This design was run with a modified .lib file in place of the original IHP SG13G2 PDK's. Gate delays, capacitances and power were changed (see the excerpt below), so these are not the results of the original IHP SG13G2. The PDK's .lef, .gds and wire RC files are unchanged.

[src/rtl/mips_run_ctrl.sv]
`timescale 1ns/1ps
// mips_run_ctrl
// Run controller for the pipelined MIPS core. Holds the core in reset for a
// programmable number of cycles after start, then counts RUN cycles and
// retired GRF writes, ends the run on a PC stall (halt) or a cycle budget
// (timeout), and keeps a circular trace of the most recent GRF writes.
//
// Ports:
//   clk, reset          clock, synchronous active-high reset
//   start               one-cycle run request (honoured in IDLE and DONE)
//   pc                  core fetch PC
//   wb_valid/addr/data  core GRF write port
//   cpu_reset           reset to the core (low only while running)
//   running             high in RUN
//   done, timeout       sticky end-of-run flags; timeout = ended by budget
//   cycle_cnt, wb_cnt   RUN cycles and counted GRF writes (saturating)
//   trd_en              pop the trace head
//   trd_data            show-ahead head entry {wb_addr, wb_data}, 0 when empty
//   trace_empty, trace_count, trace_overflow  trace buffer status
module mips_run_ctrl #(
  parameter int PC_W         = 32,
  parameter int CNT_W        = 32,
  parameter int RESET_CYCLES = 2,
  parameter int MAX_CYCLES   = 1000,
  parameter int HALT_REPEAT  = 4,
  parameter int TRACE_DEPTH  = 8
) (
  input  logic                           clk,
  input  logic                           reset,
  input  logic                           start,
  input  logic [PC_W-1:0]                pc,
  input  logic                           wb_valid,
  input  logic [4:0]                     wb_addr,
  input  logic [31:0]                    wb_data,
  output logic                           cpu_reset,
  output logic                           running,
  output logic                           done,
  output logic                           timeout,
  output logic [CNT_W-1:0]               cycle_cnt,
  output logic [CNT_W-1:0]               wb_cnt,
  input  logic                           trd_en,
  output logic [36:0]                    trd_data,
  output logic                           trace_empty,
  output logic [$clog2(TRACE_DEPTH):0]   trace_count,
  output logic                           trace_overflow
);

  localparam int PTR_W  = $clog2(TRACE_DEPTH);
  localparam int TC_W   = PTR_W + 1;
  localparam int RST_W  = $clog2(RESET_CYCLES + 1);
  localparam int SAME_W = $clog2(HALT_REPEAT + 1);

  typedef enum logic [1:0] {IDLE, RST, RUN, DONE} state_t;

  state_t              state, state_nxt;
  logic [RST_W-1:0]    rst_cnt;
  logic [SAME_W-1:0]   same_cnt;
  logic [PC_W-1:0]     pc_q;
  logic                pc_q_vld;
  logic                start_rst;
  logic                halt_hit;
  logic                tmo_hit;
  logic [CNT_W-1:0]    cycle_inc;
  logic                push;
  logic                pop;
  logic                full;
  logic [PTR_W-1:0]    wr_ptr;
  logic [PTR_W-1:0]    rd_ptr;
  logic [36:0]         trace_mem [TRACE_DEPTH];

  // Counters stick at all-ones instead of wrapping.
  function automatic logic [CNT_W-1:0] sat_inc(input logic [CNT_W-1:0] v);
    return (&v) ? v : v + CNT_W'(1);
  endfunction

  // Equal-PC run length never needs to exceed the halt threshold.
  function automatic logic [SAME_W-1:0] same_inc(input logic [SAME_W-1:0] v);
    return (v == SAME_W'(HALT_REPEAT)) ? v : v + SAME_W'(1);
  endfunction

  assign cycle_inc = sat_inc(cycle_cnt);

  always_ff @(posedge clk) begin
    if (reset) state <= IDLE;
    else       state <= state_nxt;
  end

  always_comb begin
    state_nxt = state;
    cpu_reset = 1'b1;
    running   = 1'b0;
    start_rst = 1'b0;
    halt_hit  = 1'b0;
    tmo_hit   = 1'b0;
    case (state)
      IDLE, DONE: begin
        if (start) begin
          state_nxt = RST;
          start_rst = 1'b1;
        end
      end
      RST: begin
        if (rst_cnt == RST_W'(RESET_CYCLES - 1)) state_nxt = RUN;
      end
      RUN: begin
        cpu_reset = 1'b0;
        running   = 1'b1;
        // Halt is judged on the registered run length; timeout on the count
        // this edge produces, so the core runs exactly MAX_CYCLES cycles.
        halt_hit  = (same_cnt == SAME_W'(HALT_REPEAT));
        tmo_hit   = (cycle_inc == CNT_W'(MAX_CYCLES));
        if (halt_hit || tmo_hit) state_nxt = DONE;
      end
      default: state_nxt = IDLE;
    endcase
  end

  // ---- run counters, halt detection, end-of-run flags ----
  always_ff @(posedge clk) begin
    if (reset || start_rst) begin
      rst_cnt   <= '0;
      same_cnt  <= '0;
      pc_q_vld  <= 1'b0;
      cycle_cnt <= '0;
      wb_cnt    <= '0;
      done      <= 1'b0;
      timeout   <= 1'b0;
    end else begin
      case (state)
        RST: begin
          rst_cnt  <= rst_cnt + RST_W'(1);
          pc_q_vld <= 1'b0;
        end
        RUN: begin
          cycle_cnt <= cycle_inc;
          if (push) wb_cnt <= sat_inc(wb_cnt);
          pc_q_vld  <= 1'b1;
          same_cnt  <= (pc_q_vld && pc == pc_q) ? same_inc(same_cnt) : '0;
          if (halt_hit) begin
            done    <= 1'b1;
            timeout <= 1'b0;
          end else if (tmo_hit) begin
            done    <= 1'b1;
            timeout <= 1'b1;
          end
        end
        default: ;
      endcase
    end
  end

  always_ff @(posedge clk) begin
    if (state == RUN) pc_q <= pc;
  end

  // ---- trace buffer ----
  assign push        = running && wb_valid && (wb_addr != 5'd0);
  assign pop         = trd_en && !trace_empty;
  assign full        = (trace_count == TC_W'(TRACE_DEPTH));
  assign trace_empty = (trace_count == '0);
  assign trd_data    = trace_empty ? '0 : trace_mem[rd_ptr];

  always_ff @(posedge clk) begin
    if (push) trace_mem[wr_ptr] <= {wb_addr, wb_data};
  end

  always_ff @(posedge clk) begin
    if (reset || start_rst) begin
      wr_ptr         <= '0;
      rd_ptr         <= '0;
      trace_count    <= '0;
      trace_overflow <= 1'b0;
    end else begin
      if (push) wr_ptr <= wr_ptr + PTR_W'(1);
      // A push into a full buffer drops the oldest entry, so the read
      // pointer moves with it even without a pop.
      if (pop || (push && full)) rd_ptr <= rd_ptr + PTR_W'(1);
      if (push && !pop && !full)  trace_count <= trace_count + TC_W'(1);
      else if (pop && !push)      trace_count <= trace_count - TC_W'(1);
      if (push && full && !pop)   trace_overflow <= 1'b1;
    end
  end

endmodule

[config.mk]
export PLATFORM = ihp-sg13g2
export DESIGN_NAME = mips_run_ctrl
export DESIGN_NICKNAME = d
export VERILOG_FILES = /design/src/rtl/mips_run_ctrl.sv
export SDC_FILE = /design/constraint.sdc
export NUM_CORES = 1
export LEC_CHECK = 0
export BUFFER_PORTS_ARGS = -buffer_cell sg13g2_buf_2
export CAP_MARGIN = 20
export CORE_MARGIN = 22
export CORE_UTILIZATION = 55
export CTS_BUF_LIST = sg13g2_buf_8 sg13g2_buf_16
export DETAILED_ROUTE_END_ITERATION = 8
export GPL_TIMING_DRIVEN = 0
export LIB_FILES = /design/modified/sg13g2_stdcell_typ_1p20V_25C.lib
export PLACE_DENSITY = 0.77
export SETUP_SLACK_MARGIN = 0.15
export SYNTH_ARGS = -nofsm -noshare
export SYNTH_HDL_FRONTEND = slang
export SYNTH_SLANG_ARGS = --single-unit
[constraint.sdc]
create_clock -name clk -period 3.6 [get_ports clk]
set_input_delay 0.72 -clock clk [delete_from_list [all_inputs] [get_ports clk]]
set_output_delay 0.72 -clock clk [all_outputs]
set_load 0.01 [all_outputs]
[ihp-sg13g2_excerpts/config.mk]
# Excerpt of ihp-sg13g2/config.mk
# The design's config.mk overrides what is set with ?=.
export DONT_USE_CELLS += \
sg13g2_lgcp_1 \
sg13g2_sighold \
sg13g2_slgcp_1 \
sg13g2_dfrbp_2
export MIN_ROUTING_LAYER    ?= Metal2
export MAX_ROUTING_LAYER    ?= Metal5
[ihp-sg13g2_excerpts/tech.lef]
# Excerpt of ihp-sg13g2/lef/sg13g2_tech.lef
LAYER Metal1
  TYPE ROUTING ;
  DIRECTION HORIZONTAL ;
  PITCH 0.42 ;
  WIDTH 0.16 ;
END Metal1
LAYER Metal2
  TYPE ROUTING ;
  DIRECTION VERTICAL ;
  PITCH 0.48 ;
  WIDTH 0.20 ;
END Metal2
LAYER Metal3
  TYPE ROUTING ;
  DIRECTION HORIZONTAL ;
  PITCH 0.42 ;
  WIDTH 0.20 ;
END Metal3
LAYER Metal4
  TYPE ROUTING ;
  DIRECTION VERTICAL ;
  PITCH 0.48 ;
  WIDTH 0.20 ;
END Metal4
LAYER Metal5
  TYPE ROUTING ;
  DIRECTION HORIZONTAL ;
  PITCH 0.42 ;
  WIDTH 0.20 ;
END Metal5
# Excerpt of ihp-sg13g2/lef/sg13g2_stdcell.lef
SITE CoreSite
  CLASS CORE ;
  SIZE 0.48 BY 3.78 ;
END CoreSite
[ihp-sg13g2_excerpts/setRC.tcl]
# Excerpt of ihp-sg13g2/setRC.tcl
# kohm/um and pF/um, for estimates until the routed wires are extracted.
set_layer_rc -layer Metal2 -resistance 2.53519E-03 -capacitance 1.69121E-04
set_layer_rc -layer Metal3 -resistance 1.54329E-03 -capacitance 1.82832E-04
set_layer_rc -layer Metal4 -resistance 6.31424E-04 -capacitance 1.66454E-04
set_layer_rc -layer Metal5 -resistance 6.84051E-04 -capacitance 8.57431E-05
set_wire_rc -signal -resistance 2.07259E-03 -capacitance 1.73072E-04
set_wire_rc -clock -resistance 2.48603E-03 -capacitance 1.44812E-04
[ihp-sg13g2_excerpts/modified/cells.lib]
/* modified .lib (not the original values) */
/* An excerpt, not the whole library; the values are the modified ones that the flow read. Cells:
   for some kinds of gate, the type with the most total area after synthesis of run 1. Some cells of
   the worst setup path after layout of run 1 are included. Delay tables are given for some arcs of
   that path, cut to the rows and columns near its slews and loads. Of an arc's conditions, only
   those that set its delay on the path are kept. The other tables are samples, cut to their first
   index points. Other cells, attributes and tables are omitted. */
/* /design/modified/sg13g2_stdcell_typ_1p20V_25C.lib (modified) */
library (sg13g2_stdcell_typ_1p20V_25C) {
  delay_model : table_lookup;
  capacitive_load_unit (1,pf);
  leakage_power_unit : "1pW";
  time_unit : "1ns";
  voltage_unit : "1V";
  nom_voltage : 1.2;
  power_lut_template (POWER_7x7ds1) {
    variable_1 : input_transition_time;
    variable_2 : total_output_net_capacitance;
  }
  lu_table_template (TIMING_DELAY_7x7ds1) {
    variable_1 : input_net_transition;
    variable_2 : total_output_net_capacitance;
  }
  power_lut_template (passive_POWER_7x1ds1) {
    variable_1 : input_transition_time;
  }
  cell (sg13g2_a21oi_1) {
    area : 9.072;
    cell_leakage_power : 112.187;
    pin (Y) {
      direction : "output";
      function : "!((A1*A2)+B1)";
      timing () {
        related_pin : "A2";
        timing_sense : negative_unate;
        timing_type : combinational;
        cell_fall (TIMING_DELAY_7x7ds1) {
          index_1 ("0.174, 0.3294, 0.6408");
          index_2 ("0.001, 0.0234");
          values ( \
            "0.122551, 0.278617", \
            "0.157833, 0.350084", \
            "0.205813, 0.462063" \
          );
        }
      }
    }
    pin (A1) {
      direction : "input";
      capacitance : 0.00241114;
    }
    pin (A2) {
      direction : "input";
      capacitance : 0.00243959;
    }
    pin (B1) {
      direction : "input";
      capacitance : 0.00230263;
    }
  }
  cell (sg13g2_and2_1) {
    area : 9.072;
    pin (X) {
      direction : "output";
      function : "(A*B)";
      timing () {
        related_pin : "B";
        timing_sense : positive_unate;
        timing_type : combinational;
        cell_fall (TIMING_DELAY_7x7ds1) {
          index_1 ("0.0186, 0.0966, 0.174");
          index_2 ("0.001, 0.0234");
          values ( \
            "0.0829505, 0.159253", \
            "0.131444, 0.209273", \
            "0.163164, 0.242812" \
          );
        }
      }
    }
    pin (A) {
      direction : "input";
      capacitance : 0.00244086;
    }
    pin (B) {
      direction : "input";
      capacitance : 0.00243468;
    }
  }
  cell (sg13g2_and3_1) {
    area : 12.7008;
    cell_leakage_power : 98.2635;
    pin (X) {
      direction : "output";
      function : "(A*B*C)";
    }
    pin (A) {
      direction : "input";
      capacitance : 0.00243429;
    }
    pin (B) {
      direction : "input";
      capacitance : 0.00241383;
    }
    pin (C) {
      direction : "input";
      capacitance : 0.00242158;
    }
  }
  cell (sg13g2_buf_1) {
    area : 7.2576;
    cell_leakage_power : 83.8409;
    pin (X) {
      direction : "output";
      function : "A";
      timing () {
        related_pin : "A";
        timing_sense : positive_unate;
        timing_type : combinational;
        cell_rise (TIMING_DELAY_7x7ds1) {
          index_1 ("0.0186, 0.0966");
          index_2 ("0.0648, 0.108, 0.18");
          values ( \
            "0.263134, 0.400105, 0.628389", \
            "0.301747, 0.438927, 0.667101" \
          );
        }
      }
      internal_power () {
        related_pin : "A";
        rise_power (POWER_7x7ds1) {
          index_1 ("0.0186, 0.0966");
          index_2 ("0.001, 0.0234");
          values ( \
            "0.00725731, 0.00777801", \
            "0.00691267, 0.00733947" \
          );
        }
      }
    }
    pin (A) {
      direction : "input";
      capacitance : 0.0024671;
    }
  }
  cell (sg13g2_dfrbpq_1) {
    area : 48.9888;
    cell_leakage_power : 413.518;
    pin (Q) {
      direction : "output";
      function : "IQ";
      timing () {
        related_pin : "CLK";
        timing_sense : non_unate;
        timing_type : rising_edge;
        cell_rise (TIMING_DELAY_7x7ds1) {
          index_1 ("0.0186, 0.0966, 0.174");
          index_2 ("0.001, 0.0234");
          values ( \
            "0.129739, 0.183891", \
            "0.160923, 0.215553", \
            "0.182228, 0.236757" \
          );
        }
      }
    }
    pin (CLK) {
      direction : "input";
      capacitance : 0.00232653;
      internal_power () {
        rise_power (passive_POWER_7x1ds1) {
          index_1 ("0.0186, 0.0966");
          values ( \
            "0.0124829, 0.0120464" \
          );
        }
      }
    }
    pin (D) {
      direction : "input";
      capacitance : 0.00119248;
    }
    pin (RESET_B) {
      direction : "input";
      capacitance : 0.00427279;
    }
    ff (IQ,IQN) {
      clear : "RESET_B'";
      clocked_on : "CLK";
      next_state : "D";
    }
  }
  cell (sg13g2_inv_1) {
    area : 5.4432;
    cell_leakage_power : 55.4428;
    pin (Y) {
      direction : "output";
      function : "!(A)";
      timing () {
        related_pin : "A";
        timing_sense : negative_unate;
        timing_type : combinational;
        cell_rise (TIMING_DELAY_7x7ds1) {
          index_1 ("0.0186, 0.0966");
          index_2 ("0.001, 0.0234, 0.039");
          values ( \
            "0.0232381, 0.0959335, 0.144795", \
            "0.0450117, 0.143938, 0.194746" \
          );
        }
      }
    }
    pin (A) {
      direction : "input";
      capacitance : 0.00306817;
    }
  }
  cell (sg13g2_mux2_1) {
    area : 18.144;
    cell_leakage_power : 224.168;
    pin (X) {
      direction : "output";
      function : "(!S*A0)+(S*A1)";
      timing () {
        related_pin : "S";
        timing_sense : negative_unate;
        timing_type : combinational;
        when : "(A0 * !A1)";
        cell_fall (TIMING_DELAY_7x7ds1) {
          index_1 ("0.3294, 0.6408");
          index_2 ("0.001, 0.0234");
          values ( \
            "0.248398, 0.321637", \
            "0.297943, 0.371208" \
          );
        }
      }
      internal_power () {
        related_pin : "S";
        rise_power (POWER_7x7ds1) {
          index_1 ("0.0186, 0.0966, 0.174");
          index_2 ("0.001, 0.0234, 0.039");
          values ( \
            "0.0138875, 0.0144698, 0.0145119", \
            "0.0137477, 0.0143005, 0.0143898", \
            "0.0137, 0.0141444, 0.0142387" \
          );
        }
      }
    }
    pin (A0) {
      direction : "input";
      capacitance : 0.00291958;
    }
    pin (A1) {
      direction : "input";
      capacitance : 0.00302884;
    }
    pin (S) {
      direction : "input";
      capacitance : 0.00530283;
    }
  }
  cell (sg13g2_nand2_1) {
    area : 7.2576;
    cell_leakage_power : 50.3723;
    pin (Y) {
      direction : "output";
      function : "!(A*B)";
      timing () {
        related_pin : "B";
        timing_sense : negative_unate;
        timing_type : combinational;
        cell_rise (TIMING_DELAY_7x7ds1) {
          index_1 ("0.0186, 0.0966");
          index_2 ("0.001, 0.0234, 0.039");
          values ( \
            "0.0312453, 0.10648, 0.157572", \
            "0.0616392, 0.157498, 0.210055" \
          );
        }
      }
    }
    pin (A) {
      direction : "input";
      capacitance : 0.00291479;
    }
    pin (B) {
      direction : "input";
      capacitance : 0.0030079;
    }
  }
  cell (sg13g2_nor2_1) {
    area : 7.2576;
    cell_leakage_power : 43.9495;
    pin (Y) {
      direction : "output";
      function : "!(A+B)";
    }
    pin (A) {
      direction : "input";
      capacitance : 0.00282783;
    }
    pin (B) {
      direction : "input";
      capacitance : 0.00271473;
    }
  }
  cell (sg13g2_nor2b_1) {
    area : 9.072;
    pin (Y) {
      direction : "output";
      function : "!(A+!B_N)";
      timing () {
        related_pin : "B_N";
        timing_sense : positive_unate;
        timing_type : combinational;
        cell_fall (TIMING_DELAY_7x7ds1) {
          index_1 ("0.0186, 0.0966");
          index_2 ("0.001, 0.0234");
          values ( \
            "0.084268, 0.161474", \
            "0.132023, 0.210918" \
          );
        }
      }
    }
    pin (A) {
      direction : "input";
      capacitance : 0.00271884;
    }
    pin (B_N) {
      direction : "input";
      capacitance : 0.00210731;
    }
  }
  cell (sg13g2_o21ai_1) {
    area : 9.072;
    cell_leakage_power : 125.374;
    pin (Y) {
      direction : "output";
      function : "!((A1+A2)*B1)";
      timing () {
        related_pin : "A1";
        timing_sense : negative_unate;
        timing_type : combinational;
        cell_rise (TIMING_DELAY_7x7ds1) {
          index_1 ("0.0186, 0.0966");
          index_2 ("0.001, 0.0234, 0.039");
          values ( \
            "0.0782046, 0.261644, 0.387251", \
            "0.111558, 0.299557, 0.425496" \
          );
        }
      }
    }
    pin (A1) {
      direction : "input";
      capacitance : 0.00360756;
    }
    pin (A2) {
      direction : "input";
      capacitance : 0.00357444;
    }
    pin (B1) {
      direction : "input";
      capacitance : 0.0034343;
    }
  }
  cell (sg13g2_or3_1) {
    area : 12.7008;
    cell_leakage_power : 84.1269;
    pin (X) {
      direction : "output";
      function : "(A+B+C)";
      timing () {
        related_pin : "A";
        timing_sense : positive_unate;
        timing_type : combinational;
        cell_rise (TIMING_DELAY_7x7ds1) {
          index_1 ("0.0186, 0.0966");
          index_2 ("0.001, 0.0234");
          values ( \
            "0.0826322, 0.169212", \
            "0.134966, 0.222051" \
          );
        }
      }
    }
    pin (A) {
      direction : "input";
      capacitance : 0.00300931;
    }
    pin (B) {
      direction : "input";
      capacitance : 0.00293205;
    }
    pin (C) {
      direction : "input";
      capacitance : 0.00278757;
    }
  }
  cell (sg13g2_tiehi) {
    area : 7.2576;
    cell_leakage_power : 56.9048;
    pin (L_HI) {
      direction : "output";
      function : "1";
    }
  }
  cell (sg13g2_xor2_1) {
    area : 14.5152;
    cell_leakage_power : 188.513;
    pin (X) {
      direction : "output";
      function : "(A^B)";
      timing () {
        related_pin : "A";
        timing_sense : non_unate;
        timing_type : combinational;
        cell_rise (TIMING_DELAY_7x7ds1) {
          index_1 ("0.0186, 0.0966, 0.174");
          index_2 ("0.001, 0.0234");
          values ( \
            "0.0575517, 0.186854", \
            "0.0855928, 0.219292", \
            "0.102753, 0.246597" \
          );
        }
      }
    }
    pin (A) {
      direction : "input";
      capacitance : 0.00603253;
    }
    pin (B) {
      direction : "input";
      capacitance : 0.00539239;
    }
  }
}
(results with the modified .lib)
# After elaboration in Yosys (flattened, before gate mapping)
# Memories as Yosys holds them, arrays and structs flattened. A register that Yosys moved wholly into a read port is not among the register bits.
# Index checks and enable logic that the tools add are counted.
[totals]
ff_bits = 117
mem_bits_rw = 296
input_bits = 74
output_inout_bits = 111
wordCells = 88
mem_count = 1
[mem_list]
columns = ["name", "depth", "width", "rd", "rd_clocked_by_memory_dff", "write_ports", "line", "text"]
rows = [
  ["trace_mem", 8, 37, 1, 1, 1, "69", "logic [36:0] trace_mem [TRACE_DEPTH];"],
]
[classes]
n_addsub = 8
eq_ne = 12
muxes = 24
n_bitwise = 1
reduce_logical = 29
[op_table]
columns = ["op", "n"]
rows = [
  ["$add 32x1->32 const B", 2],
  ["$reduce_and 32->1", 2],
  ["$mux 37", 1],
  ["$eq 32x10->1 const B", 1],
  ["$eq 32x32->1", 1],
  ["$mux 32", 1],
  ["$mux 3", 4],
  ["$mux 1", 11],
  ["$add 3x1->3 const B", 3],
  ["$logic_and 1x1->1", 9],
  ["$mux 4", 2],
  ["$ne 2x2->1 const B", 4],
  ["$mux 2", 3],
  ["$pmux 2 s3", 1],
  ["$reduce_and 3->1", 2],
  ["$reduce_bool 2->1", 3],
  ["$reduce_bool 5->1", 1],
  ["$add 4x1->4 const B", 1],
  ["$eq 2x1->1 const B", 2],
  ["$eq 2x2->1 const B", 2],
  ["$eq 4x4->1 const B", 1],
  ["$logic_not 1->1", 4],
  ["$logic_not 4->1", 1],
  ["$reduce_and 2->1", 2],
  ["other kinds (8)", 10],
]

# Depth between registers and ports, before layout
# Gate-level depths: netlist of run 1.
[logic_depth]
depth_word = 8
depth_mapped = 13
mapped_depth_nobuf = 7

# Worst setup path after synthesis of run 1
# No wires, ideal clock.
[synth_path]
path_kind = "input to register"
from = "input wb_addr[2]"
to = "memory trace_mem[1][10]"
setup_ps = 102
arrival_time_ps = 2116
t_required_ps = 3498
setup_slack_ps = 1382
path_stages = 11
path_buffers = 5
cell_sequence = "buf_2 > nor3_1 > a21oi_1 > buf_2 > and2_1 > buf_2 > nor2b_1 > nand2_1 > buf_4 > buf_4 > mux2_1"
[synth_via]
elab_chain_len = 4
[synth_rtl]
columns = ["element", "line", "text"]
rows = [
  ["start, declared", "33", "input logic [4:0] wb_addr,"],
  ["$reduce_bool 5->1", "157", "assign push = running && wb_valid && (wb_addr != 5'd0);"],
  ["$logic_and 1x1->1", "157", ""],
  ["$mux 1", "164", "if (push) trace_mem[wr_ptr] <= {wb_addr, wb_data};"],
  ["$mux 1 (implied by the code)", "164", ""],
  ["end, declared", "69", ""],
]
# No other way between the ends.

# Worst setup path after layout of run 1
[layout_path]
from = "input wb_addr[0]"
to = "memory trace_mem[1][12]"
# The elaborated chain is that of the path after synthesis.

# The excerpt's cells in the synthesized netlist of run 1
[synth_cells_by_type]
columns = ["cell_type", "n", "total_area_um2"]
rows = [
  ["dfrbpq_1", 416, 20379.3],
  ["mux2_1", 332, 6023.8],
  ["buf_1", 103, 747.5],
  ["a21oi_1", 81, 734.8],
  ["xor2_1", 50, 725.8],
  ["nand2_1", 79, 573.4],
  ["nor2_1", 75, 544.3],
  ["o21ai_1", 35, 317.5],
  ["and3_1", 11, 139.7],
  ["inv_1", 19, 103.4],
  ["and2_1", 10, 90.7],
  ["or3_1", 7, 88.9],
  ["nor2b_1", 9, 81.6],
  ["tiehi", 1, 7.3],
  ["types not in the excerpt (23)", 375, 6274.0],
  ["all cells", 1603, 36832.2],
]

# Slew, load and delay along the final worst setup path of run 1
# Loads are pin plus wire capacitance. Wire resistance can move a delay away from a plain table lookup.
[layout_path_start]
path_kind = "input to register"
input_arrival_ns = 0.7200
[layout_path_arcs]
columns = ["cell_type", "pins", "edges", "input_wire_delay_ns", "input_transition_ns", "fanout", "load_cap_pF", "cell_delay_ns", "out_arrival_ns"]
rows = [
  ["buf_2", "A -> X", "fall -> fall", 0.0001, 0.0001, 2, 0.0096, 0.0728, 0.7929],
  ["buf_1", "A -> X", "fall -> fall", 0.0001, 0.0304, 8, 0.0461, 0.1860, 0.9790],
  ["nor3_1", "C -> Y", "fall -> rise", 0.0015, 0.1680, 2, 0.0237, 0.4514, 1.4319],
  ["a21oi_1", "A2 -> Y", "rise -> fall", 0.0008, 0.4650, 1, 0.0038, 0.2057, 1.6384],
  ["buf_2", "A -> X", "fall -> fall", 0.0000, 0.1277, 6, 0.0380, 0.1795, 1.8179],
  ["and2_1", "B -> X", "fall -> fall", 0.0004, 0.0825, 1, 0.0035, 0.1313, 1.9496],
  ["buf_2", "A -> X", "fall -> fall", 0.0000, 0.0320, 4, 0.0170, 0.1012, 2.0509],
  ["nor2b_1", "B_N -> Y", "fall -> fall", 0.0002, 0.0435, 2, 0.0075, 0.1221, 2.1731],
  ["nand2_1", "B -> Y", "fall -> rise", 0.0000, 0.0751, 1, 0.0055, 0.0713, 2.2445],
  ["buf_4", "A -> X", "rise -> rise", 0.0000, 0.0551, 3, 0.0361, 0.1356, 2.3801],
  ["buf_1", "A -> X", "rise -> rise", 0.0001, 0.0591, 8, 0.0844, 0.3441, 2.7243],
  ["buf_4", "A -> X", "rise -> rise", 0.0002, 0.3947, 3, 0.0384, 0.2667, 2.9912],
  ["buf_1", "A -> X", "rise -> rise", 0.0005, 0.0758, 8, 0.0857, 0.3568, 3.3485],
  ["mux2_1", "S -> X", "rise -> fall", 0.0021, 0.4008, 1, 0.0032, 0.2669, 3.6175],
]
[layout_path_end]
arrival_time_ns = 3.6175
t_required_ns = 3.9186
setup_slack_ns = 0.3011

(results with the modified .lib)
==> results.md, run 1 <==
* Status: finished clean
* Comb pwr share at 0.072
* GR Util Metal2 at 0.2349
* Fin crit share at 0.9163
* Reg-to-Reg Start: state[0]$_SDFFE_PP0P_
* Final HPWL DP at 54190 um
* Fmax at 0.3031 GHz
* Critical path required time at 3.92 ns
* Net Sw Frac at 0.1314
* Core Area at 66380 sq um
* Global route total overflow at 0
* Crit path max fanout at 8
* Detailed-router iteration count before antenna repair at 5
* Hold path cells at 1
* Antenna Cells at 0
* Number of DRC markers in iteration 0 at 553
* Hold_buf cts at 0
* GRT Overall Usage at 0.09798
* Setup Viol. Count Final at 0
* Io pins at 185
* Vias in the first global route at 14.56k
* Share of layout cells above drive strength 1 at 0.1393
* Seq cells post-synth at 416
* Worst-path clk slew at 0.03 ns
* Total routed wirelength at 70160 um
* Critical path start-end classification: input pin to register
* Fin nets at 2391
* Clock Power Share at 0.335
* Count leader, synth: dfrbpq_1
* Post-synth top area cell: dfrbpq_1
* Pleak at 1543 nW
* Port Buffer Count at 146
* Crit path capture type: register
* # clock sinks at 416
* Crit path DAT at 3.62 ns
* Hold_ws at 0.2888 ns
* DR vias at 13.52k
* Commonest cells post-synth: 416 x dfrbpq_1, 332 x mux2_1, 103 x buf_1
* Grt peak-use layer: Metal2
* RSZ-0062 raised after global routing: false
* First-pass GRT wire length at 106000 um
* Reg2Reg Setup Slack at 1.01 ns
* RR Endpoint: trace_mem[3][23]$_DFFE_PP_
* VDD IR max at 3.287 mV
* Initial antenna violation count at 0
* Metal4 Use GR at 0.001160
* Hold Fails Final Rpt at 0
* Main synth FF type: dfrbpq_1
* Die Y at 302.8 um
* CTS tree: built
* Sequential share of the synthesized area at 0.5533
* DP Worst Slack at -0.07061 ns
* Depth of the CTS H-tree at 3
* Synth unique cells at 37
* Synthesized area per cell at 22.98 sq um
* Max_cap viols at 0
* CTS root buf: buf_8
* Area share of the largest cell type after synthesis at 0.5533
* Clock buffer depth at 3
* PnR worst setup slack at 0.3011 ns
* DIE WIDTH at 302.8 um
* Min-delay src: trace_mem[6][31]$_DFFE_PP_
* Vias/cell at 5.829
* Max_slew headroom at 0.7678
* Initial core utilization at 0.5549
* Fin crit period at 3.299 ns
* Synth top area cells: dfrbpq_1 55%, mux2_1 16%, mux4_1 7.7%
* Area delta synth->final at 21.09%
* DRC errors left at 0
* Tightest Pin Transition at 0.5821 ns
* Hold endpoint: trace_mem[6][31]$_DFFE_PP_
* NetSw at 1.716 mW
* DR WL/cell at 30.26 um
* Area of the die at 91680 sq um
* Seq pwr share at 0.593
* Total CTS buffers at 61
* Pint at 11.34 mW
* HP Class: register to register
* Metal3 Track Usage GR at 0.1630
* Synth Cell Area at 36830 sq um
* CP Launch Type: input pin
* Largest net degree at the start of global routing at 9
* Final GP Congestion at 0.5489
* Worst r2r path cells at 13
* Slew Viols, Final at 0
* ANT nets after route at 0
* Power density cells at 292.7 nW/um^2
* Max-fanout violation count at 0
* Fillers at 2933
* Rows at 68
* Total number of yosys warnings at 1
* Cell count after synthesis at 1603
* Setup Skew at 0.007428 ns
* Clk Latency, worst-skew pair at 0.42 ns
* Tap Count at 0
how the worst max path moves through the flow:
stage                                 endpoint  slack, ns                         from  depth (start not counted)
global route                      trd_data[17]       0.15  trace_count[0]$_SDFFE_PP0P_                         11
global placement                  trd_data[16]       0.64  trace_count[0]$_SDFFE_PP0P_                          8
detailed placement  trace_mem[1][12]$_DFFE_PP_      -0.07                   wb_addr[0]                         14
floorplan           trace_mem[1][10]$_DFFE_PP_       1.38                   wb_addr[2]                         11
finish              trace_mem[1][12]$_DFFE_PP_       0.30                   wb_addr[0]                         14
CTS                               trd_data[26]       0.16                     register                          9
routing by layer:
layer | wire length [um] | up-vias | part of all wire
Metal2 | 36520 | 6217 | 0.52
Metal3 | 32200 | 233 | 0.46
Metal4 | 1427 | 4 | 0.020
Metal5 | 10 | - | 0.00014
Metal1 | - | 7064 | -
sequential cells by signal, summed over array words and instances, names as in the netlist, 3 cells and up, named ones only:
signal / flops
same_cnt: 3
wb_cnt: 32
cycle_cnt: 32
wr_ptr: 3
rd_ptr: 3
trace_mem: 296
trace_count: 4
pc_q: 32
cells in the final DEF (no fill, tap or decap), types with 4 or more instances in the layout:
cell type	netlist	routed
a21oi_1	81	81
nand2b_1	48	48
xor2_1	50	50
nor2_1	75	75
or3_1	7	7
nand3_1	38	38
buf_16	1	57
a221oi_1	6	6
mux2_1	332	332
nor2_2	5	5
a21o_1	9	9
buf_2	50	206
and3_1	11	11
buf_8	9	18
xnor2_1	20	20
nor3_1	27	26
inv_1	19	19
nand2_1	79	79
buf_1	103	183
and4_1	8	8
nor4_2	6	6
mux4_1	74	74
and2_1	10	10
nand4_1	18	18
o21ai_1	35	35
nor2b_1	9	9
buf_4	24	24
or2_1	5	5
nor4_1	11	11
nor3_2	4	5
tiehi	1	416
a22oi_1	4	4
dfrbpq_1	416	416
per-stage QoR:
stage / utilization / power (mW) / std cells / TNS, ns / cell area [sq um]
after floorplan: - / 8.557 / 2018 / 0 / 39840
after global placement: 0.6202 / 8.692 / 2164 / 0 / 41170
after detailed placement: 0.6298 / 8.744 / 2252 / -1.718 / 41810
after CTS: 0.6716 / 13.08 / 2317 / 0 / 44580
after global routing: 0.6719 / 13.33 / 2319 / 0 / 44600
final: 0.6719 / 13.06 / 2319 / 0 / 44600
power by group through the flow:
stage | combinational (mW) | clock, mW | sequential [mW]
2_1_floorplan | 0.786 | 0 | 7.77
3_3_place_gp | 0.893 | 0 | 7.80
3_5_place_dp | 0.927 | 0 | 7.82
4_1_cts | 0.935 | 4.40 | 7.75
5_1_grt | 1.01 | 4.55 | 7.77
6_report | 0.942 | 4.37 | 7.75
cells by family after synthesis:
group | after synthesis | synth area share
simple gates | 368 | 0.09133
buf+inv | 206 | 0.05187
mux | 406 | 0.2401
flops | 416 | 0.5533
compound gates | 136 | 0.03561
xor+xnor | 70 | 0.02759
other cells | 1 | 0.0001970
worst max-delay path, stage by stage:
cell	delay, ns
buf_2	0.07
buf_1	0.19
nor3_1	0.45
a21oi_1	0.21
buf_2	0.18
and2_1	0.13
buf_2	0.10
nor2b_1	0.12
nand2_1	0.07
buf_4	0.14
buf_1	0.34
buf_4	0.27
buf_1	0.36
mux2_1	0.27
final cells by class:
type	count	area (sq um)	share of cell area
Multi-Input combinational cell	980	14540	0.3261
Sequential cell	416	20380	0.4569
Buffer	187	1809	0.04056
Tie cell	416	3019	0.06769
Timing Repair Buffer	236	1994	0.04471
Clock buffer	65	2752	0.06171
Inverter	19	103.4	0.002319
repair_timing:
item / CTS / global route
pin swaps: 0 / 1
setup buffers: 0 / 2
resized for setup: 8 / 3
endpoints found under the hold margin: 0 / 0
setup endpoints to repair: 19 / 16
(Power assumes the default switching activity.)
==> run 2, diff against run 1 <==
ABC_AREA = 1   (was unset)
CTS_CLUSTER_SIZE = 6   (was unset)
RECOVER_POWER = 50   (was unset)
(results with the modified .lib)
==> results.md, run 2 <==
* Max reg flops at 296 (unchanged)
* CTS root buf: buf_8 (unchanged)
* Critical path required time at 4.00 ns (was 3.92 ns)
* Vias in the first global route at 18.96k (was 14.56k)
* DP Worst Slack at -0.3976 ns (was -0.07061 ns)
* ANT nets after route at 0 (unchanged)
* Area share of the largest cell type after synthesis at 0.5474 (was 0.5533)
* Detailed-router iteration count before antenna repair at 5 (unchanged)
* Synthesized area per cell at 15.38 sq um (was 22.98 sq um)
* Total routed wirelength at 90000 um (was 70160 um)
* Worst-path clk slew at 0.03 ns (about the same)
* Clock buffer depth at 3 (unchanged)
* First-pass GRT wire length at 133400 um (was 106000 um)
* Finished Layout Cells at 3311 (was 2319)
* Tightest Pin Transition at 0.3759 ns (was 0.5821 ns)
* Max-fanout violation count at 1 (was 0)
* Core Area at 66750 sq um (was 66380 sq um)
* Setup Skew at 0.01218 ns (was 0.007428 ns)
* CTS tree: built (unchanged)
* Post-synth top area cell: dfrbpq_1 (unchanged)
* Share of layout cells above drive strength 1 at 0.08215 (was 0.1393)
* Pint at 14.35 mW (was 11.34 mW)
* Die Y at 304.2 um (was 302.8 um)
* Final HPWL DP at 68220 um (was 54190 um)
* DIE WIDTH at 304.2 um (was 302.8 um)
* Highest routed layer: Metal5 (unchanged)
* Critical path start-end classification: register to register (was input pin to register)
* Max_slew headroom at 0.8501 (was 0.7678)
* Fillers at 3019 (was 2933)
* Fin nets at 3376 (was 2391)
* Metal2 wire length at 46140 um (was 36520 um)
* CP Launch Type: register (was input pin)
* Area of the die at 92530 sq um (was 91680 sq um)
* Fin crit period at 3.353 ns (was 3.299 ns)
* DRC errors left at 0 (unchanged)
* Total CTS buffers at 87 (was 61)
* Highest-count cells in the layout ignoring fill and taps: 564 x o21ai_1, 422 x buf_1, 416 x tiehi (was 416 x dfrbpq_1, 416 x tiehi, 332 x mux2_1)
* Largest net degree at the start of global routing at 17 (was 9)
* Synth unique cells at 33 (was 37)
* Placed insts at 3171 (was 2252)
* Commonest cells post-synth: 564 x o21ai_1, 416 x dfrbpq_1, 393 x nand2_1 (was 416 x dfrbpq_1, 332 x mux2_1, 103 x buf_1)
* Setup TNS at 0 ns (unchanged)
* Seq cells post-synth at 416 (unchanged)
* Sequential share of the synthesized area at 0.5474 (was 0.5533)
* Synth top area cells: dfrbpq_1 55%, o21ai_1 14%, nand2_1 7.7% (was dfrbpq_1 55%, mux2_1 16%, mux4_1 7.7%)
* Seq pwr share at 0.461 (was 0.593)
* Count leader, synth: o21ai_1 (was dfrbpq_1)
* Power density cells at 372.2 nW/um^2 (was 292.7 nW/um^2)
* Tap Count at 0 (unchanged)
* Slew Viols, Final at 0 (unchanged)
* Rows at 68 (unchanged)
* Io pins at 185 (unchanged)
* GRT Overall Usage at 0.1233 (was 0.09798)
* Status: finished with violations (was finished clean)
* Hold Fails Final Rpt at 0 (unchanged)
* Clk Latency, worst-skew pair at 0.51 ns (was 0.42 ns)
* VDD IR max at 10.50 mV (was 3.287 mV)
* Setup Viol. Count Final at 0 (unchanged)
* DR WL/cell at 27.18 um (was 30.26 um)
* Port Buffer Count at 184 (was 146)
* Hold_buf cts at 0 (unchanged)
* DR WL Metal3 at 37690 um (was 32200 um)
* PnR worst setup slack at 0.2473 ns (was 0.3011 ns)
* Routed wl Metal4 at 5968 um (was 1427 um)
* Pleak at 1362 nW (was 1543 nW)
* Failing checks: fanout limit
* Number of DRC markers in iteration 0 at 1514 (was 553)
* Commonest non-fill, non-tap cell in the layout: o21ai_1
* # clock sinks at 416 (unchanged)
* Reg2Reg Setup Slack at 0.25 ns (was 1.01 ns)
* Global route total overflow at 0 (unchanged)
* Crit path max fanout at 8 (unchanged)
* Vias/cell at 5.898 (was 5.829)
* Synth Cell Area at 37230 sq um (was 36830 sq um)
* DR vias at 19.53k (was 13.52k)
* Depth of the CTS H-tree at 4 (was 3)
* Fmax at 0.2983 GHz (was 0.3031 GHz)
* Comb pwr share at 0.170 (was 0.072)
* NetSw at 3.450 mW (was 1.716 mW)
* Cell count after synthesis at 2420 (was 1603)
* Clock Power Share at 0.369 (was 0.335)
* Max_cap viols at 0 (unchanged)
* Crit path DAT at 3.75 ns (was 3.62 ns)
* Total number of yosys warnings at 1 (unchanged)
* Main synth FF type: dfrbpq_1 (unchanged)
* Initial core utilization at 0.5578 (was 0.5549)
* Net Sw Frac at 0.1938 (was 0.1314)
* Final GP Congestion at 0.5533 (was 0.5489)
* Area delta synth->final at 28.48% (was 21.09%)
* Tot Pwr at 17.81 mW (was 13.06 mW)
* RSZ-0062 raised after global routing: true (was false)
* Crit path capture type: register (unchanged)
* Initial antenna violation count at 0 (unchanged)
* Post-layout util at 0.7167 (was 0.6719)
* Antenna Cells at 0 (unchanged)
* Fin crit share at 0.9313 (was 0.9163)
* HP Class: register to register (unchanged)
* Top reg by flops: trace_mem (unchanged)
-- run 2: final timing paths --
| check | startpoint | end | cells after the start |
|---|---|---|---|
| worst max-delay path | cycle_cnt[0]$_SDFFE_PP0P_ | cycle_cnt[8]$_SDFFE_PP0P_ | 24 |
| worst min-delay path | trace_mem[0][11]$_DFFE_PP_ | trace_mem[0][11]$_DFFE_PP_ | 2 |
| worst max register to register | cycle_cnt[0]$_SDFFE_PP0P_ | cycle_cnt[8]$_SDFFE_PP0P_ | 24 |
| worst min register to register | trace_mem[0][11]$_DFFE_PP_ | trace_mem[0][11]$_DFFE_PP_ | 2 |
-- run 2: layer usage --
layer,vias up,track usage
Metal1,9642,-
Metal2,8966,0.3124
Metal3,899,0.1877
Metal4,22,0.005536
Metal5,-,0.0009208
-- run 2: kinds of logic (layout without fill, tap and decap cells) --
logic type	count (synthesis)	after routing	synth area share
other	1	416	0.0001949
multiplexers	12	12	0.005848
flip-flops	416	416	0.5474
AO/OA/AOI/OAI	664	664	0.1652
buffers and inverters	393	869	0.06827
XOR/XNOR	43	43	0.01676
AND/OR/NAND/NOR	891	891	0.1963
-- run 2: critical path, stage by stage (launching register included) --
cell	delay [ns]
dfrbpq_2	0.16
buf_8	0.08
nand3_1	0.14
nor2b_2	0.13
nand4_1	0.19
nor2b_2	0.12
nand4_1	0.22
nor2b_2	0.12
nand4_1	0.20
nor2b_2	0.12
nand4_1	0.20
nor2b_2	0.14
nand4_1	0.18
nor2b_2	0.14
buf_8	0.13
buf_16	0.08
nand3_1	0.15
nand2_1	0.08
buf_4	0.13
buf_16	0.09
buf_1	0.09
buf_2	0.11
buf_1	0.09
o21ai_1	0.10
inv_1	0.05
-- run 2: power by group through the flow --
stage          Clock, mW  Combinational [mW]  Sequential (mW)
2_1_floorplan          0                1.84             8.21
3_5_place_dp           0                2.88             8.26
5_1_grt             6.77                3.30             8.25
4_1_cts             6.58                2.91             8.21
6_report            6.57                3.03             8.21
3_3_place_gp           0                2.68             8.24
-- run 2: cell type report --
class                   instances  area [sq um]  share of cell area
inverters                     217          1208             0.02526
multi-input cells            1610         14350              0.3000
plain buffers                 176          1372             0.02867
repair buffers                378          3104             0.06490
tie cells                     416          3019             0.06311
flip-flops and latches        416         20380              0.4261
clock buffers                  98          4402             0.09202
-- run 2: stage by stage --
stage / area, sq um / hold slack [ns]
final: 47840 / 0.2642
after global routing: 47840 / 0.2764
after CTS: 47490 / 0.2648
after detailed placement: 43020 / 0.2582
after global placement: 41910 / 0.2541
after floorplan: 40240 / 0.2454
-- run 2: what timing repair did --
action / CTS / global route
gates resized for setup: 5 / 37
setup endpoints to repair: 58 / 59
pin swaps: 3 / 21
setup buffers: 8 / 34
==> run 3, diff against run 2 <==
CELL_PAD_IN_SITES_DETAIL_PLACEMENT = 1   (was unset)
CELL_PAD_IN_SITES_GLOBAL_PLACEMENT = 1   (was unset)
CORE_UTILIZATION = 51   (was 55)
PLACE_DENSITY = unset   (was 0.77)
PLACE_DENSITY_LB_ADDON = 0.1   (was unset)
(results with the modified .lib)
==> results.md, run 3 (synthesis results as in run 2) <==
* Number of DRC markers in iteration 0 at 1530 (was 1514)
* Clock buffer depth at 3 (unchanged)
* VDD IR max at 8.578 mV (was 10.50 mV)
* Global route total overflow at 0 (unchanged)
* HP Class: register to register (unchanged)
* Seq pwr share at 0.453 (was 0.461)
* First-pass GRT wire length at 155300 um (was 133400 um)
* Crit path launch: cycle_cnt[0]$_SDFFE_PP0P_ (unchanged)
* Critical path start-end classification: register to register (unchanged)
* Vias/cell at 6.160 (was 5.898)
* RR Endpoint: cycle_cnt[7]$_SDFFE_PP0P_ (was cycle_cnt[8]$_SDFFE_PP0P_)
* Rows at 71 (was 68)
* Reg-to-Reg Start: cycle_cnt[0]$_SDFFE_PP0P_ (unchanged)
* Crit path DAT at 4.80 ns (was 3.75 ns)
* Clock Power Share at 0.367 (was 0.369)
* Highest-count cells in the layout ignoring fill and taps: 564 x o21ai_1, 457 x buf_1, 416 x tiehi (was 564 x o21ai_1, 422 x buf_1, 416 x tiehi)
* Initial core utilization at 0.5143 (was 0.5578)
* Share of layout cells above drive strength 1 at 0.09118 (was 0.08215)
* DP Worst Slack at -0.6158 ns (was -0.3976 ns)
* Failing checks: fanout limit, setup timing (was fanout limit)
* Clk Latency, worst-skew pair at 0.51 ns (about the same)
* Max_cap viols at 0 (unchanged)
* CP Launch Type: register (unchanged)
* End point of the critical path: cycle_cnt[7]$_SDFFE_PP0P_ (was cycle_cnt[8]$_SDFFE_PP0P_)
* GRT Overall Usage at 0.1365 (was 0.1233)
* Hold_ws at 0.2658 ns (was 0.2642 ns)
* Tap Count at 0 (unchanged)
* Comb pwr share at 0.180 (was 0.170)
* Die Y at 314.2 um (was 304.2 um)
* Worst path max stage delay at 0.24 ns (was 0.22 ns)
* Antenna Cells at 0 (unchanged)
* Power density cells at 374.4 nW/um^2 (was 372.2 nW/um^2)
* Fin crit period at 4.398 ns (was 3.353 ns)
* CTS root buf: buf_8 (unchanged)
* Status: finished with violations (unchanged)
* Setup Viol. Count Final at 26 (was 0)
* Final HPWL DP at 75570 um (was 68220 um)
* Pint at 14.44 mW (was 14.35 mW)
* Total CTS buffers at 87 (unchanged)
* Fin nets at 3443 (was 3376)
* Reg2Reg Setup Slack at -0.80 ns (was 0.25 ns)
* Core Area at 72400 sq um (was 66750 sq um)
* DIE WIDTH at 314.2 um (was 304.2 um)
* Crit path max fanout at 2 (was 8)
* DR vias at 20.81k (was 19.53k)
* Worst r2r path cells at 43 (was 24)
* Depth of the CTS H-tree at 4 (unchanged)
* Top reg by flops: trace_mem (unchanged)
* Most used cell, CP: buf_1 (was nor2b_2)
* Max_slew headroom at 0.8215 (was 0.8501)
* ANT nets after route at 0 (unchanged)
* Post-layout util at 0.6708 (was 0.7167)
* PnR worst setup slack at -0.7977 ns (was 0.2473 ns)
* Tightest Pin Transition at 0.4476 ns (was 0.3759 ns)
* Hold Fails Final Rpt at 0 (unchanged)
* DR WL/cell at 32.99 um (was 27.18 um)
* Setup TNS at -5.168 ns (was 0 ns)
* Hold_buf cts at 0 (unchanged)
* Setup Skew at 0.01590 ns (was 0.01218 ns)
* Fin crit share at 1.222 (was 0.9313)
* Tot Pwr at 18.18 mW (was 17.81 mW)
* Total routed wirelength at 111400 um (was 90000 um)
* Max-fanout violation count at 1 (unchanged)
* Critical path required time at 4.00 ns (about the same)
* Crit path capture type: register (unchanged)
* Worst path slowest cell: nand4_1 (unchanged)
* Detailed-router iteration count before antenna repair at 5 (unchanged)
* Worst-path clk slew at 0.03 ns (about the same)
* Slew Viols, Final at 0 (unchanged)
* Initial antenna violation count at 0 (unchanged)
* RSZ-0062 raised after global routing: true (unchanged)
* Vias in the first global route at 20.40k (was 18.96k)
* Area of the die at 98720 sq um (was 92530 sq um)
* Commonest non-fill, non-tap cell in the layout: o21ai_1 (unchanged)
* Largest net degree at the start of global routing at 17 (unchanged)
* Fmax at 0.2274 GHz (was 0.2983 GHz)
* # clock sinks at 416 (unchanged)
* NetSw at 3.738 mW (was 3.450 mW)
* DRC errors left at 0 (unchanged)
* Max reg flops at 296 (unchanged)
* Pleak at 1263 nW (was 1362 nW)
* CTS tree: built (unchanged)
* Io pins at 185 (unchanged)
* Area delta synth->final at 30.44% (was 28.48%)
* Port Buffer Count at 184 (unchanged)
* Final GP Congestion at 0.5302 (was 0.5533)
* Net Sw Frac at 0.2056 (was 0.1938)
[run 3: cell types whose count changed in the layout (fill, tap and decap cells not counted)]
cell     change
nor2b_1      +2
inv_2        +3
buf_8        +2
nor2_1       -2
buf_2       +27
nor4_1       -1
nor4_2       +1
inv_1        -3
buf_4        -1
nor2b_2      -2
buf_16       +4
nor2_2       +2
buf_1       +35
[run 3: cell type report]
type / instances / area, sq um
tie cells: 416 / 3019
clock buffers: 98 / 4402
flip-flops and latches: 416 / 20380
inverters: 217 / 1214
multi-input cells: 1610 / 14360
repair buffers: 445 / 3785
plain buffers: 176 / 1404
fillers: 4857 / 23830
[run 3: how the worst min path moves through the flow]
stage | start | end | slack (ns) | cells after the start
after detailed placement | trace_mem[2][2]$_DFFE_PP_ | trace_mem[2][2]$_DFFE_PP_ | 0.26 | 2
after global placement | trace_mem[0][11]$_DFFE_PP_ | trace_mem[0][11]$_DFFE_PP_ | 0.25 | 2
after global routing | trace_mem[7][4]$_DFFE_PP_ | trace_mem[7][4]$_DFFE_PP_ | 0.28 | 2
after floorplan | trace_mem[0][0]$_DFFE_PP_ | trace_mem[0][0]$_DFFE_PP_ | 0.25 | 2
final | trace_mem[0][24]$_DFFE_PP_ | trace_mem[0][24]$_DFFE_PP_ | 0.27 | 2
after CTS | trace_mem[2][2]$_DFFE_PP_ | trace_mem[2][2]$_DFFE_PP_ | 0.27 | 2
[run 3: power groups by stage]
| stage | clock network, mW | registers, mW | logic [mW] |
|---|---|---|---|
| global placement | 0 | 8.24 | 2.69 |
| CTS | 6.62 | 8.22 | 3.00 |
| finish | 6.66 | 8.24 | 3.28 |
| global route | 6.84 | 8.27 | 3.55 |
| floorplan | 0 | 8.21 | 1.84 |
| detailed placement | 0 | 8.27 | 2.94 |
[run 3: critical path, delay by kind of cell (launching register included)]
| kind | cells | cell delay [ns] |
|---|---|---|
| XOR/XNOR | 1 | 0.10 |
| AND/OR/NAND/NOR | 3 | 0.59 |
| flip-flops | 1 | 0.16 |
| buffers and inverters | 38 | 3.28 |
| AO/OA/AOI/OAI | 1 | 0.16 |
[run 3: repair_timing]
item / in CTS / in global routing
endpoints found under the setup margin: 64 / 66
pin swaps: 4 / 22
setup buffers: 54 / 55
resized for setup: 11 / 63
[run 3: through the flow]
step                std cells  cell area [sq um]
finish                   3378              48570
global route             3378              48570
CTS                      3323              47850
detailed placement       3171              43020
global placement         3019              41910
floorplan                2835              40240
[run 3: metal layers]
metal   wire, um  share of wire  GRT usage  up-vias
Metal1         -              -          -     9791
Metal3     42420           0.38     0.1907      970
Metal5        87        0.00078          0        -
Metal2     60680           0.54     0.3669    10040
Metal4      8255          0.074   0.007934        8
